[config.mk]
export PLATFORM = ihp-sg13g2
export DESIGN_NAME = pulse_train_rx
export DESIGN_NICKNAME = d
export VERILOG_FILES = /design/src/rtl/pulse_rx_pkg.sv /design/src/rtl/sync_rise_det.sv /design/src/rtl/pulse_train_rx.sv
export SDC_FILE = /design/constraint.sdc
export NUM_CORES = 1
export LEC_CHECK = 0
export BUFFER_PORTS_ARGS = -buffer_cell sg13g2_buf_2
export CORE_MARGIN = 22
export CORE_UTILIZATION = 51
export DETAILED_ROUTE_END_ITERATION = 10
export GPL_TIMING_DRIVEN = 0
export PLACE_DENSITY = 0.75
export SETUP_SLACK_MARGIN = 0.05
export SYNTH_ARGS = -nofsm -noshare
export SYNTH_HDL_FRONTEND = slang
export SYNTH_SLANG_ARGS = --single-unit
[constraint.sdc]
create_clock -name sys_clk -period 4.4 [get_ports sys_clk]
set_input_delay 0.44 -clock sys_clk [delete_from_list [all_inputs] [get_ports sys_clk]]
set_output_delay 0.44 -clock sys_clk [all_outputs]
set_load 0.02 [all_outputs]
[src/rtl/pulse_rx_pkg.sv]
// Shared types and defaults for the pulse-train receiver.
// The saturating increment helper works on values up to 32 bits wide.
package pulse_rx_pkg;

    typedef enum logic [1:0] {
        IDLE,
        COUNT,
        DONE
    } rx_state_t;

    localparam int unsigned DEF_CNT_W        = 16;
    localparam int unsigned DEF_PER_W        = 26;
    localparam int unsigned DEF_IDLE_TIMEOUT = 100000;
    localparam int unsigned DEF_EXP_PULSES   = 2500;

    function automatic logic [31:0] sat_inc(input logic [31:0] value,
                                            input logic [31:0] max_value);
        return (value >= max_value) ? max_value : value + 32'd1;
    endfunction

endpackage

[src/rtl/sync_rise_det.sv]
// Two-flop synchronizer followed by a previous-value register.
// Produces a one-cycle rise strobe for each low-to-high transition of sig.
module sync_rise_det (
    input  logic clk,
    input  logic rst,
    input  logic sig,
    output logic rise
);

    logic meta;
    logic sync;
    logic prev;

    always_ff @(posedge clk or posedge rst) begin
        if (rst) begin
            meta <= 1'b0;
            sync <= 1'b0;
            prev <= 1'b0;
        end else begin
            meta <= sig;
            sync <= meta;
            prev <= sync;
        end
    end

    assign rise = sync & ~prev;

endmodule

[src/rtl/pulse_train_rx.sv]
// Pulse-train receiver: counts rising edges of a burst, measures the last
// edge-to-edge period and ends the burst after an idle timeout.
module pulse_train_rx
    import pulse_rx_pkg::*;
#(
    parameter int unsigned CNT_W        = DEF_CNT_W,
    parameter int unsigned PER_W        = DEF_PER_W,
    parameter int unsigned IDLE_TIMEOUT = DEF_IDLE_TIMEOUT,
    parameter int unsigned EXP_PULSES   = DEF_EXP_PULSES
) (
    input  logic             sys_clk,
    input  logic             sys_rst,
    input  logic             pulse_in,
    input  logic             clr,
    output logic             busy,
    output logic             done,
    output logic [CNT_W-1:0] pulse_cnt,
    output logic [PER_W-1:0] period,
    output logic             match,
    output logic             overflow
);

    localparam logic [CNT_W-1:0] CNT_MAX      = '1;
    localparam logic [PER_W-1:0] TIMER_MAX    = '1;
    localparam logic [PER_W-1:0] TIMEOUT_LAST = PER_W'(IDLE_TIMEOUT - 1);
    localparam logic [CNT_W-1:0] EXP_CNT      = CNT_W'(EXP_PULSES);

    rx_state_t        state, state_n;
    logic [PER_W-1:0] timer, timer_n;
    logic [CNT_W-1:0] cnt_n;
    logic [PER_W-1:0] per_n;
    logic             match_n, ovf_n, busy_n, done_n;
    logic             rise;

    sync_rise_det u_sync (
        .clk  (sys_clk),
        .rst  (sys_rst),
        .sig  (pulse_in),
        .rise (rise)
    );

    always_ff @(posedge sys_clk or posedge sys_rst) begin
        if (sys_rst) begin
            state     <= IDLE;
            timer     <= '0;
            pulse_cnt <= '0;
            period    <= '0;
            match     <= 1'b0;
            overflow  <= 1'b0;
            busy      <= 1'b0;
            done      <= 1'b0;
        end else begin
            state     <= state_n;
            timer     <= timer_n;
            pulse_cnt <= cnt_n;
            period    <= per_n;
            match     <= match_n;
            overflow  <= ovf_n;
            busy      <= busy_n;
            done      <= done_n;
        end
    end

    // done/busy/match are registered on the COUNT->DONE transition so they
    // are visible exactly during the single DONE cycle.
    always_comb begin
        state_n = state;
        timer_n = timer;
        cnt_n   = pulse_cnt;
        per_n   = period;
        match_n = match;
        ovf_n   = overflow;
        busy_n  = busy;
        done_n  = 1'b0;

        if (clr) begin
            state_n = IDLE;
            timer_n = '0;
            cnt_n   = '0;
            per_n   = '0;
            match_n = 1'b0;
            ovf_n   = 1'b0;
            busy_n  = 1'b0;
        end else begin
            unique case (state)
                IDLE: begin
                    if (rise) begin
                        state_n = COUNT;
                        cnt_n   = CNT_W'(1);
                        per_n   = '0;
                        timer_n = '0;
                        ovf_n   = 1'b0;
                        match_n = 1'b0;
                        busy_n  = 1'b1;
                    end
                end
                COUNT: begin
                    if (rise) begin
                        per_n   = PER_W'(sat_inc(32'(timer), 32'(TIMER_MAX)));
                        timer_n = '0;
                        cnt_n   = CNT_W'(sat_inc(32'(pulse_cnt), 32'(CNT_MAX)));
                        if (pulse_cnt == CNT_MAX) begin
                            ovf_n = 1'b1;
                        end
                    end else if (timer == TIMEOUT_LAST) begin
                        state_n = DONE;
                        done_n  = 1'b1;
                        busy_n  = 1'b0;
                        match_n = (pulse_cnt == EXP_CNT) && !overflow;
                    end else begin
                        timer_n = PER_W'(sat_inc(32'(timer), 32'(TIMER_MAX)));
                    end
                end
                DONE: begin
                    state_n = IDLE;
                end
                default: begin
                    state_n = IDLE;
                end
            endcase
        end
    end

endmodule

Yosys cells after proc, flatten, opt, wreduce, memory -nomap -nowiden
Index checks and enable logic that the tools add are counted.

Reduce and logical (&&, ||, !) cells: 9. Equality and inequality tests: 10. $lt $le $gt $ge: 2. Add/sub/neg operators: 2. Bitwise logic cells: 2. Multiplexer cells: 37.

Operators with widths (count): 26-bit two-way mux (7); 26-bit case mux with 2 select lines (2); 16-bit two-way mux (4); 16-bit case mux with 2 select lines (1); 26-bit by 1-bit adder with 26-bit output (second input constant) (1); 26-bit by 17-bit equality test with 1-bit output (second input constant) (1); 26-bit >= comparator (second input constant) (1); 16-bit by 1-bit adder with 16-bit output (second input constant) (1); 16-bit by 12-bit equality test with 1-bit output (second input constant) (1); 16-bit equality test (second input constant) (1); 16-bit >= comparator (second input constant) (1); 1-bit two-way mux (15); 3-bit inequality test (second input constant) (5); 3-bit AND reduction (3); 2-bit two-way mux (4); 4-bit AND reduction (2); 1-bit case mux with 2 select lines (3); 4-bit inequality test (second input constant) (1); 2-bit case mux with 2 select lines (1); 3-bit nonzero test (1); 2-bit by 1-bit equality test with 1-bit output (second input constant) (1); 2-bit zero test (1); 1-bit AND (1); 1-bit logical AND (1); 2 further kinds (2).

Flip-flop bits (word level): 77. Input port bits: 4. Logic and storage cells: 73. Output and inout port bits: 46.

Logic depth before layout (Yosys ltp)
Gate-level depths: netlist (run 1).

Word-level depth: 6. Mapped depth: 9. Gate-level depth less buffers: 5.

Cells and area by module
A second synthesis (run 1) with hierarchy kept.

Cell total of the unflattened synthesis: 585. Area total of the unflattened synthesis: 8730.3 sq um.

Modules (own cells, without submodules): pulse_train_rx (cells an instance 580, seq. area each 3625.2 sq um, times used 1, area an instance 8565.1 sq um); sync_rise_det (cells an instance 5, seq. area each 147.0 sq um, times used 1, area an instance 165.1 sq um).

Worst setup path before layout (run 1)
OpenSTA, ideal clock, no wires.

Path kind: input port to flip-flop. Start: input clr. End: register timer[16]. Library setup time: 117 ps. Data required time: 4283 ps. Buffers on the path: 1. Arrival: 1312 ps. Slack: 2971 ps. Cell stages on the path: 6. Path through: buf_4 -> nor2_1 -> nand4_1 -> nor4_2 -> or3_1 -> a21o_1.

Word-level cells in the longest chain between the ends: 2. Elaborated cells between the ends (all ways): 5. Those cells by class: eq/ne (2); mux (1); reduce/logical (2).

Ends and longest elaborated chain: start: declaration (line pulse_train_rx.sv:14) `input logic clr,`; 4-bit inequality test (no source line) (tied with other cells); 3-bit AND reduction (no source line); end signal: assignment (line pulse_train_rx.sv:54) `timer <= timer_n;`; end: declaration (line pulse_train_rx.sv:29) `logic [PER_W-1:0] timer, timer_n;`.

Parallel ways exist; a longest one is shown, timed or not. A chain may end at the register's enable or synchronous reset.

Worst setup path after layout (run 1)
Start: register timer[0]. End: register period[16].

Word-level cells in the longest chain between the ends: 5. Elaborated cells between the ends (all ways): 6. Those cells by class: add/sub (1); order compare (1); mux (4).

Ends and longest elaborated chain: 26-bit by 1-bit adder with 26-bit output or 26-bit >= comparator (tied branches) (line pulse_rx_pkg.sv:18) `return (value >= max_value) ? max_value : value + 32'd1;`; 26-bit two-way mux (*) (line pulse_rx_pkg.sv:18); 26-bit two-way mux (*) (line pulse_train_rx.sv:98) `if (rise) begin`; 26-bit case mux with 2 select lines (*) (line pulse_train_rx.sv:85) `unique case (state)`; 26-bit two-way mux (*) (line pulse_train_rx.sv:76) `if (clr) begin`; end signal: assignment (line pulse_train_rx.sv:56) `period <= per_n;`; end: declaration (line pulse_train_rx.sv:18) `output logic [PER_W-1:0] period,`.

Mark *: on every way between the ends. The rest lies on a longest branch, timed or not. The select of a mux whose other input is x is not followed.

==> results by group, run 1 <==
Worst setup path
  – Category of the worst setup path capture point: flop
  – Worst R2R Setup Slack: between 2 and 2.5 ns
  – Type of origin of the critical path: flop
  – Cells on worst reg2reg path: 12
  – Type of the setup path with the least slack: flop to flop
  – WP data arrival: approximately 2.4 ns
  – Startpoint of the lowest-slack register-to-register path: timer[0]
  – End of the worst register-to-register path: period[16]
  – Highest net fanout along the worst path: 8
  – Req. time, crit path: 4.61 ns

Floorplan
  – Overall die area: roughly 30,000 µm²
  – Core box area: 15,900 µm²
  – Chip Width: 172 µm
  – Top-level port count: 50
  – Initial Util: 0.526
  – Die boundary height: 172 µm
  – TAP cells: 0
  – Site row count: 33

Run
  – Count of max-cap constraint violations: 0

Global routing
  – Vias in the first global route: between 4,000 and 5,000
  – Overflow left after global routing: 0
  – Pin count of the biggest net entering global routing: 17
  – GRT Resource Usage Total: 0.0923
  – First-pass GRT wire length: 30.5 mm
  – Antenna violations before repair: 0

Routing
  – Routed length on Metal3: around 8.4 mm
  – DRC violation count after routing: 0
  – Routed via count divided by cell count: slightly below 7
  – Starting DRT DRC Count: 405
  – Routed Wire Length: 19.9 mm
  – Detailed-route wire length per cell: 29.8 µm
  – Metal4 Wirelength: around 1.4 mm
  – First-pass iteration count of the detailed router: 5
  – Antenna violation net count after detailed routing: 0
  – Metal2 WL: 9.95 mm
  – Vias after detailed routing: roughly 4,600

Timing
  – Count of pins over their slew limit: 0
  – Tightest hold margin: 0.186 ns
  – Number of hold violations in the final report: 0
  – Max-fanout violation count: 1
  – RSZ-0062 raised after global routing: no
  – Final setup violation count: 0
  – Minimum clock period after layout: 2.15 ns
  – Max Clk Rate: 0.464 GHz
  – Tightest slew margin relative to the limit: 0.790
  – Final cycle utilization of the critical path: 0.490
  – Total Neg Setup Slack: 0 ns
  – Worst clock skew: roughly 0.0042 ns
  – Slew at the pin with the worst max-slew slack: ~0.53 ns

Synthesis
  – Post-synthesis instance area: 8380 µm²
  – Sequential area share after synthesis: 0.450
  – Synth area leaders: dfrbpq_1, o21ai_1, a21oi_1
  – Yosys Warn Count: 1
  – Post-synthesis sequential element count: 77
  – Number of nets in the synthesized netlist: about 560
  – Leading cell type by number of instances after synthesis: o21ai_1
  – Gate Count Post-Synth: around 560
  – Count of cell types in the netlist: 34
  – Leading cell types by count after synthesis: o21ai_1, dfrbpq_1, nor2_1, a21oi_1, nand2_1
  – Area share of the leading cell type in the synthesized netlist: 0.450
  – Avg Synthesized Cell Area: approximately 15 µm²
  – Post-synthesis cell type with the largest combined area: dfrbpq_1
  – Main synth FF type: dfrbpq_1

Place
  – Global placer's final weighted congestion: 0.508
  – Cell area after placement: 9120 µm²
  – DP Wirelength: 15.0 mm
  – Port-buffer cells: 48
  – Placed cell count: between 600 and 700

Final layout
  – Layout-stage area growth over the synthesis result: 13.8%
  – Area of all placed cells without fillers: 9530 µm²
  – Ant. Diodes: 0
  – Area of the multi-input gates: 3780 µm²
  – Nets@finish: 671
  – Fill count: 860
  – Fraction of layout cells with a size suffix above 1: 0.165
  – Final instance count without filler cells: approximately 670
  – Register area: 3770 µm²

Worst hold path
  – Hold path endpoint: u_sync.meta
  – Hold Startpoint: pulse_in
  – Hold Crit Class: input pin to flop
  – Cell count of the worst hold path: 1

Pwr
  – Areal power density over the cells: approximately 150 nW/µm²
  – Max rail drop VDD: 3.01 mV
  – Leakage: 450 nW

CTS
  – CTS clock-pin slew for the worst setup and hold paths: approximately 0.030 ns
  – Later-pin clock latency in the skew report: around 0.34 ns
  – CTS hold repair buffers: 0
  – Setup Fix Bufs, Post-CTS: 0
  – Post-cts gate resize count: 0
  – Deepest level of the CTS H-tree: 4
  – Number of buffers created by CTS: 17
  – CTS tree: done
  – Clk root buf: buf_4
  – Maximum buffer depth of the clock tree: 2
  – Number of sinks driven by the clock tree: 77

Outcome
  – Status: finished, violations left
  – Violations in the final reports: max-fanout violations
## cell type report
cell class / count / area share
buffer: 62 / 0.0687
clock buffer: 17 / 0.0411
clock inverter: 3 / 0.00171
inverter: 31 / 0.0177
multi-input combinational: 387 / 0.397
sequential: 77 / 0.396
timing repair buffer: 91 / 0.0784
## sequential cells by signal (all words and copies together), names as in the netlist, 2 cells and up
signal	cells
period	26
pulse_cnt	16
state	2
timer	26
## worst max-delay path by stage
stage                     startpoint          to  depth (start not counted)
after floorplan              sys_rst        busy                          1
after global placement       sys_rst  period[20]                          2
after detailed placement         clr  period[25]                         10
after CTS                   timer[0]  period[16]                         12
after global routing        timer[0]   period[4]                         13
final                       timer[0]  period[16]                         12
## worst max-delay path, stage by stage, from the launching register on
cell      delay [ns]
dfrbpq_1        0.19
buf_8           0.08
buf_1           0.15
nand4_1         0.12
buf_2           0.11
buf_1           0.17
or4_1           0.23
buf_1           0.14
nor2_1          0.22
buf_2           0.16
buf_1           0.23
a221oi_1        0.13
o21ai_1         0.10
## per-layer routing
layer   global-route usage  part of all wire  vias up
Metal3               0.139              0.42      228
Metal5                   0            0.0043        -
Metal4             0.00849             0.072        7
Metal2               0.235              0.50     2137
Metal1                   -                 -     2233
## stage by stage
stage / total power [mW] / util / setup slack [ns]
6_report: 1.48 / 0.599 / 2.25
5_1_grt: 1.51 / 0.599 / 2.14
4_1_cts: 1.48 / 0.599 / 2.29
3_5_place_dp: 1.02 / 0.573 / 2.27
3_3_place_gp: 1.01 / 0.553 / 1.84
2_1_floorplan: 0.996 / - / 2.41
## report_power, final
part,internal [mW],switching [mW]
clock,0.276,0.193
combinational,0.0154,0.0406
sequential,0.950,0.00165
## cell families after synthesis
family / after synthesis / share of synthesized area
AOI/OAI and AO/OA: 154 / 0.179
xor gates and xnor gates: 10 / 0.0173
buffers and inverters: 93 / 0.0983
DFF: 77 / 0.450
muxes: 2 / 0.00433
and+or+nand+nor: 221 / 0.251
## cells in the final DEF (no fill, tap or decap), types with 12 or more instances in the layout
cell type	count
inv_1	34
a21oi_1	41
nor3_1	12
buf_1	70
o21ai_1	85
nand2_1	36
buf_8	22
nor2_1	49
nand4_1	23
nand3_1	34
dfrbpq_1	77
buf_2	67
Note: power is estimated with default switching activity, not from simulation.
==> run 2, diff against run 1 <==
--- a/config.mk
+++ b/config.mk
@@ -5,12 +5,13 @@
 export SDC_FILE = /design/constraint.sdc
 export NUM_CORES = 1
 export LEC_CHECK = 0
+export ABC_AREA = 1
 export BUFFER_PORTS_ARGS = -buffer_cell sg13g2_buf_2
 export CORE_MARGIN = 22
 export CORE_UTILIZATION = 51
 export DETAILED_ROUTE_END_ITERATION = 10
 export GPL_TIMING_DRIVEN = 0
-export PLACE_DENSITY = 0.75
+export PLACE_DENSITY = 0.79
 export SETUP_SLACK_MARGIN = 0.05
 export SYNTH_ARGS = -nofsm -noshare
 export SYNTH_HDL_FRONTEND = slang
==> constraint.sdc (replaced) <==
create_clock -name sys_clk -period 1.8 [get_ports sys_clk]
set_input_delay 0.18 -clock sys_clk [delete_from_list [all_inputs] [get_ports sys_clk]]
set_output_delay 0.18 -clock sys_clk [all_outputs]
set_load 0.02 [all_outputs]
==> results by group, run 2 <==
Outcome
  – Status: finished, violations left
  – Violations in the final reports: max-fanout violations, negative setup slack

Pwr
  – Overall power: 3.59 mW
  – Fraction of power spent switching nets: 0.153
  – Areal power density over the cells: 382 nW/µm²
  – Logic gate share of total power: 0.038
  – Leakage: 359 nW
  – Part of the power in registers: 0.649
  – Reported net switching power: 0.550 mW
  – Max rail drop VDD: 6.44 mV
  – Fraction of power consumed by the clock network: 0.313
  – Cell internal pwr: 3.04 mW

Floorplan
  – Initial Util: 0.520
  – Die boundary height: about 160 µm
  – TAP cells: 0
  – Chip Width: around 160 µm
  – Overall die area: 26,600 µm²
  – Top-level port count: 50
  – Core box area: between 10,000 and 15,000 µm²
  – Site row count: 31

Timing
  – Final cycle utilization of the critical path: 1.11
  – Worst clock skew: 0.00547 ns
  – Max Clk Rate: 0.498 GHz
  – Final critical-path setup slack: -0.206 ns
  – Count of pins over their slew limit: 0
  – Max-fanout violation count: 1
  – Minimum clock period after layout: approximately 2.0 ns
  – Number of hold violations in the final report: 0
  – RSZ-0062 raised after global routing: yes
  – Slew at the pin with the worst max-slew slack: ~0.38 ns
  – Total Neg Setup Slack: -9.47 ns
  – Final setup violation count: 63
  – Tightest slew margin relative to the limit: 0.847

Routing
  – Routed Wire Length: around 16 mm
  – DRC violation count after routing: 0
  – Starting DRT DRC Count: 300
  – Metal2 WL: 8.82 mm
  – Routed via count divided by cell count: 6.03
  – Vias after detailed routing: 4,003
  – Metal4 Wirelength: between 1 and 1.5 mm
  – Routed length on Metal3: 6.25 mm
  – First-pass iteration count of the detailed router: 4
  – Antenna violation net count after detailed routing: 0
  – Detailed-route wire length per cell: between 20 and 25 µm

Synthesis
  – Leading cell type by number of instances after synthesis: nand2_1
  – Post-synthesis cell type with the largest combined area: dfrbpq_1
  – Gate Count Post-Synth: 487
  – Post-synthesis sequential element count: a little under 80
  – Synth area leaders: dfrbpq_1, nand2_1, xnor2_1
  – Count of cell types in the netlist: 26
  – Number of nets in the synthesized netlist: 491
  – Yosys Warn Count: 1
  – Area share of the leading cell type in the synthesized netlist: 0.520
  – Leading cell types by count after synthesis: nand2_1, dfrbpq_1, inv_1, o21ai_1, nand2_2
  – Avg Synthesized Cell Area: ~15 µm²
  – Main synth FF type: dfrbpq_1
  – Post-synthesis instance area: 7250 µm²
  – Sequential area share after synthesis: 0.520

Place
  – DP Wirelength: ~11 mm
  – Port-buffer cells: 49
  – Global placer's final weighted congestion: slightly below 0.5

Global routing
  – Pin count of the biggest net entering global routing: 17
  – Antenna violations before repair: 0
  – Overflow left after global routing: 0
  – GRT Resource Usage Total: 0.0820
  – Vias in the first global route: 3,753
  – First-pass GRT wire length: between 20 and 25 mm

Worst setup path
  – Type of the setup path with the least slack: flop to flop
  – Category of the worst setup path capture point: flop
  – Type of origin of the critical path: flop
  – Req. time, crit path: 2.02 ns
  – Highest net fanout along the worst path: 8
  – WP data arrival: 2.22 ns
  – Worst R2R Setup Slack: -0.21 ns

Final layout
  – Layout-stage area growth over the synthesis result: 29.6%
  – Regs by FF count: period: 26 flops, timer: 26 flops, pulse_cnt: 16 flops
  – Fraction of layout cells with a size suffix above 1: 0.304
  – Ant. Diodes: 0
  – Leading cell type in the layout, fill and taps excluded: nand2_1
  – Fill count: 630
  – Highest-count cells in the layout ignoring fill and taps: nand2_1, buf_1, nand2_2
  – Nets@finish: 667

CTS
  – Deepest level of the CTS H-tree: 4
  – CTS tree: done
  – Later-pin clock latency in the skew report: 0.33 ns
  – Number of buffers created by CTS: 17
  – Number of sinks driven by the clock tree: 77
  – Clk root buf: buf_4
  – Maximum buffer depth of the clock tree: 2
  – CTS clock-pin slew for the worst setup and hold paths: ~0.03 ns

Worst hold path
  – Hold Crit Class: input pin to flop

Run
  – Count of max-cap constraint violations: 0
[run 2: kinds of logic after synthesis]
| group | count (synthesis) | synth area share |
|---|---|---|
| and+or+nand+nor | 281 | 0.319 |
| DFF | 77 | 0.520 |
| buffers and inverters | 62 | 0.0598 |
| AOI/OAI and AO/OA | 46 | 0.0588 |
| xor gates and xnor gates | 21 | 0.0421 |
[run 2: timing repair]
item                                    in CTS  in global routing
pin swaps                                   20                 28
setup buffers                               78                 27
endpoints found under the hold margin        1                  0
hold buffers                                 1                  0
resized for setup                           51                 61
endpoints found under the setup margin      69                 69
[run 2: power by group through the flow]
| stage | Clock (mW) | Sequential (mW) | Combinational, mW |
|---|---|---|---|
| 2_1_floorplan | 0 | 2.36 | 0.0657 |
| 3_3_place_gp | 0 | 2.36 | 0.100 |
| 3_5_place_dp | 0 | 2.35 | 0.119 |
| 4_1_cts | 1.14 | 2.33 | 0.129 |
| 5_1_grt | 1.21 | 2.33 | 0.148 |
| 6_report | 1.12 | 2.33 | 0.136 |
[run 2: stage by stage]
stage	setup slack, ns	hold WS (ns)	std cells	utilization	area, µm²
6_report	-0.206	0.0936	664	0.674	9390
5_1_grt	-0.325	0.0685	664	0.674	9390
4_1_cts	-0.0712	0.0731	655	0.650	9060
3_5_place_dp	-0.711	0.184	563	0.566	7900
3_3_place_gp	-0.456	0.186	536	0.552	7700
2_1_floorplan	-0.102	0.184	487	-	7260
[run 2: worst max-delay path: stages (launching register included)]
cell	delay, ns
dfrbpq_2	0.19
nand2_2	0.07
nor3_2	0.11
nand4_1	0.16
buf_2	0.12
nor3_2	0.08
nand3_1	0.15
nor3_2	0.13
buf_1	0.10
nand3_1	0.12
nor3_2	0.13
nand3_1	0.12
buf_4	0.12
buf_8	0.08
buf_16	0.08
nand2_2	0.05
nand2_2	0.06
nand2_2	0.04
[run 2: path summary, 6_finish.rpt]
check | to | cells past startpoint | start
max | period[2] | 17 | timer[1]
min | busy | 3 | clr
max reg2reg | period[2] | 17 | timer[1]
min reg2reg | u_sync.sync | 0 | u_sync.meta
max in group asynchronous | period[11] | 5 | sys_rst
min in group asynchronous | u_sync.prev | 3 | sys_rst
[run 2: area by class of cell]
| class | instances | area [µm²] | share of cell area |
|---|---|---|---|
| flip-flops and latches | 77 | 3780 | 0.403 |
| plain buffers | 16 | 180 | 0.0191 |
| clock inverters | 3 | 16.3 | 0.00174 |
| multi-input cells | 348 | 3370 | 0.358 |
| clock buffers | 17 | 392 | 0.0417 |
| inverters | 46 | 258 | 0.0274 |
| repair buffers | 157 | 1400 | 0.149 |
[run 2: layer usage]
metal,vias to the layer above,global-route usage,part of all wire
Metal5,-,0,0.0032
Metal4,5,0.00329,0.063
Metal3,198,0.113,0.39
Metal2,1839,0.226,0.55
Metal1,1961,-,-
==> run 3, diff against run 2 <==
--- a/config.mk
+++ b/config.mk
@@ -9,6 +9,7 @@
 export BUFFER_PORTS_ARGS = -buffer_cell sg13g2_buf_2
 export CORE_MARGIN = 22
 export CORE_UTILIZATION = 51
+export CTS_BUF_LIST = sg13g2_buf_8
 export DETAILED_ROUTE_END_ITERATION = 10
 export GPL_TIMING_DRIVEN = 0
 export PLACE_DENSITY = 0.79
==> results by group, run 3 (synthesis gave the netlist of run 2 again) <==
Worst setup path
  – Ordered list of cells on the worst path: nand2_2 -> nor3_2 -> nand4_1 -> buf_2 -> nor3_2 -> nand3_1 -> nor3_2 -> buf_1 -> nand3_1 -> nor3_2 -> nand3_1 -> buf_4 -> buf_8 -> buf_16 -> nand2_2 -> nand2_2 -> nand2_1
  – Startpoint of the lowest-slack register-to-register path: timer[0]
  – WP data arrival: about 2.1 ns
  – Slowest stage delay, CP: 0.19 ns
  – End of the worst register-to-register path: timer[2]
  – Most common cell on crit path: nor3_2
  – Type of the setup path with the least slack: flop to flop
  – Worst R2R Setup Slack: -0.19 ns
  – Type of origin of the critical path: flop
  – Req. time, crit path: 1.91 ns
  – Critical-path top delay cell: dfrbpq_2
  – Crit path max-delay family: simple AND/OR/NAND/NOR gates
  – Category of the worst setup path capture point: flop
  – Highest net fanout along the worst path: 8
  – Critical path buffer and inverter count: 5
  – Cells on worst reg2reg path: 17

Floorplan
  – Top-level port count: 50
  – Initial Util: 0.520
  – Site row count: 31
  – Core box area: ~14,000 µm²
  – Overall die area: around 27,000 µm²
  – Die boundary height: between 150 and 200 µm
  – TAP cells: 0
  – Chip Width: 163 µm

Run
  – Count of max-cap constraint violations: 0

Worst hold path
  – Hold Startpoint: pulse_in
  – Hold Crit Class: input pin to flop
  – Hold path endpoint: u_sync.meta
  – Cell count of the worst hold path: 1

Routing
  – Vias after detailed routing: 3,946
  – DRC violation count after routing: 0
  – Antenna violation net count after detailed routing: 0
  – Metal2 WL: 8.95 mm
  – Starting DRT DRC Count: 267
  – First-pass iteration count of the detailed router: 4
  – Routed Wire Length: ~16 mm
  – Detailed-route wire length per cell: 24.7 µm
  – Metal4 Wirelength: 1.11 mm
  – Routed via count divided by cell count: 5.92
  – Routed length on Metal3: approximately 6.4 mm

CTS
  – Number of sinks driven by the clock tree: 77
  – Clk root buf: buf_8
  – Deepest level of the CTS H-tree: 4
  – Later-pin clock latency in the skew report: 0.23 ns
  – CTS hold repair buffers: 0
  – Number of buffers created by CTS: 17
  – Maximum buffer depth of the clock tree: 2
  – CTS clock-pin slew for the worst setup and hold paths: 0.03 ns
  – CTS tree: done

Final layout
  – Fraction of layout cells with a size suffix above 1: 0.327
  – Post-Route Utilization: 0.681
  – Area of the multi-input gates: between 3000 and 4000 µm²
  – Nets@finish: between 600 and 700
  – Leading cell type in the layout, fill and taps excluded: nand2_1
  – Ant. Diodes: 0
  – Regs by FF count: period: 26 flops, timer: 26 flops, pulse_cnt: 16 flops
  – Register area: approximately 3800 µm²
  – Layout-stage area growth over the synthesis result: 31.1%
  – Fill count: about 630
  – Area of all placed cells without fillers: ~9500 µm²
  – Highest-count cells in the layout ignoring fill and taps: nand2_1, buf_1, nand2_2
  – Final instance count without filler cells: 666

Global routing
  – GRT Resource Usage Total: 0.0823
  – First-pass GRT wire length: 24.9 mm
  – Vias in the first global route: 3,756
  – Pin count of the biggest net entering global routing: 17
  – Overflow left after global routing: 0
  – Antenna violations before repair: 0

Outcome
  – Violations in the final reports: max-fanout violations, negative setup slack
  – Status: finished, violations left

Place
  – Port-buffer cells: 49
  – Placed cell count: roughly 560
  – DP Wirelength: 10.5 mm
  – Cell area after placement: slightly below 8000 µm²
  – Global placer's final weighted congestion: 0.488

Timing
  – Tightest slew margin relative to the limit: 0.842
  – Max-fanout violation count: 1
  – Final setup violation count: 63
  – Final cycle utilization of the critical path: 1.11
  – Total Neg Setup Slack: -8.07 ns
  – Tightest hold margin: 0.0424 ns
  – RSZ-0062 raised after global routing: yes
  – Number of hold violations in the final report: 0
  – Final critical-path setup slack: -0.190 ns
  – Minimum clock period after layout: 1.99 ns
  – Max Clk Rate: 0.503 GHz
  – Count of pins over their slew limit: 0
  – Worst clock skew: 0.00770 ns
  – Slew at the pin with the worst max-slew slack: 0.395 ns

Pwr
  – Leakage: around 350 nW
  – Max rail drop VDD: 20.3 mV
  – Areal power density over the cells: 380 nW/µm²
## run 3: layout make-up
type                    instances  area share
multi-input cells             348       0.361
inverters                      46      0.0269
clock inverters                 3     0.00172
clock buffers                  17      0.0422
flip-flops and latches         77       0.398
plain buffers                  16      0.0189
repair buffers                159       0.151
## run 3: how the worst max path moves through the flow
stage	to	from	slack, ns	depth (start not counted)
6_report	timer[2]	timer[0]	-0.19	17
4_1_cts	timer[7]	timer[0]	-0.07	16
3_3_place_gp	period[15]	sys_rst	-0.46	2
3_5_place_dp	timer[7]	timer[0]	-0.71	15
2_1_floorplan	timer[10]	timer[0]	-0.10	14
5_1_grt	timer[7]	timer[0]	-0.28	17
## run 3: power breakdown
| part | total (mW) | internal (mW) | switching (mW) |
|---|---|---|---|
| sequential | 2.33 | 2.33 | 0.00359 |
| clock | 1.15 | 0.691 | 0.454 |
| combinational | 0.137 | 0.0371 | 0.100 |
## run 3: per-layer routing
layer   global-route usage  vias up  part of all wire
Metal5                   0        -            0.0012
Metal4             0.00433        5             0.067
Metal3               0.110      174              0.39
Metal2               0.230     1803              0.54
Metal1                   -     1964                 -
## run 3: timing repair
action                     CTS  global route
setup buffers               78            31
gates resized for setup     49            81
pin swaps                   20            29
setup endpoints to repair   69            69
## run 3: through the flow
step           power [mW]  setup slack, ns
4_1_cts              3.61          -0.0689
2_1_floorplan        2.43           -0.102
5_1_grt              3.70           -0.275
3_5_place_dp         2.47           -0.711
3_3_place_gp         2.46           -0.456
6_report             3.62           -0.190
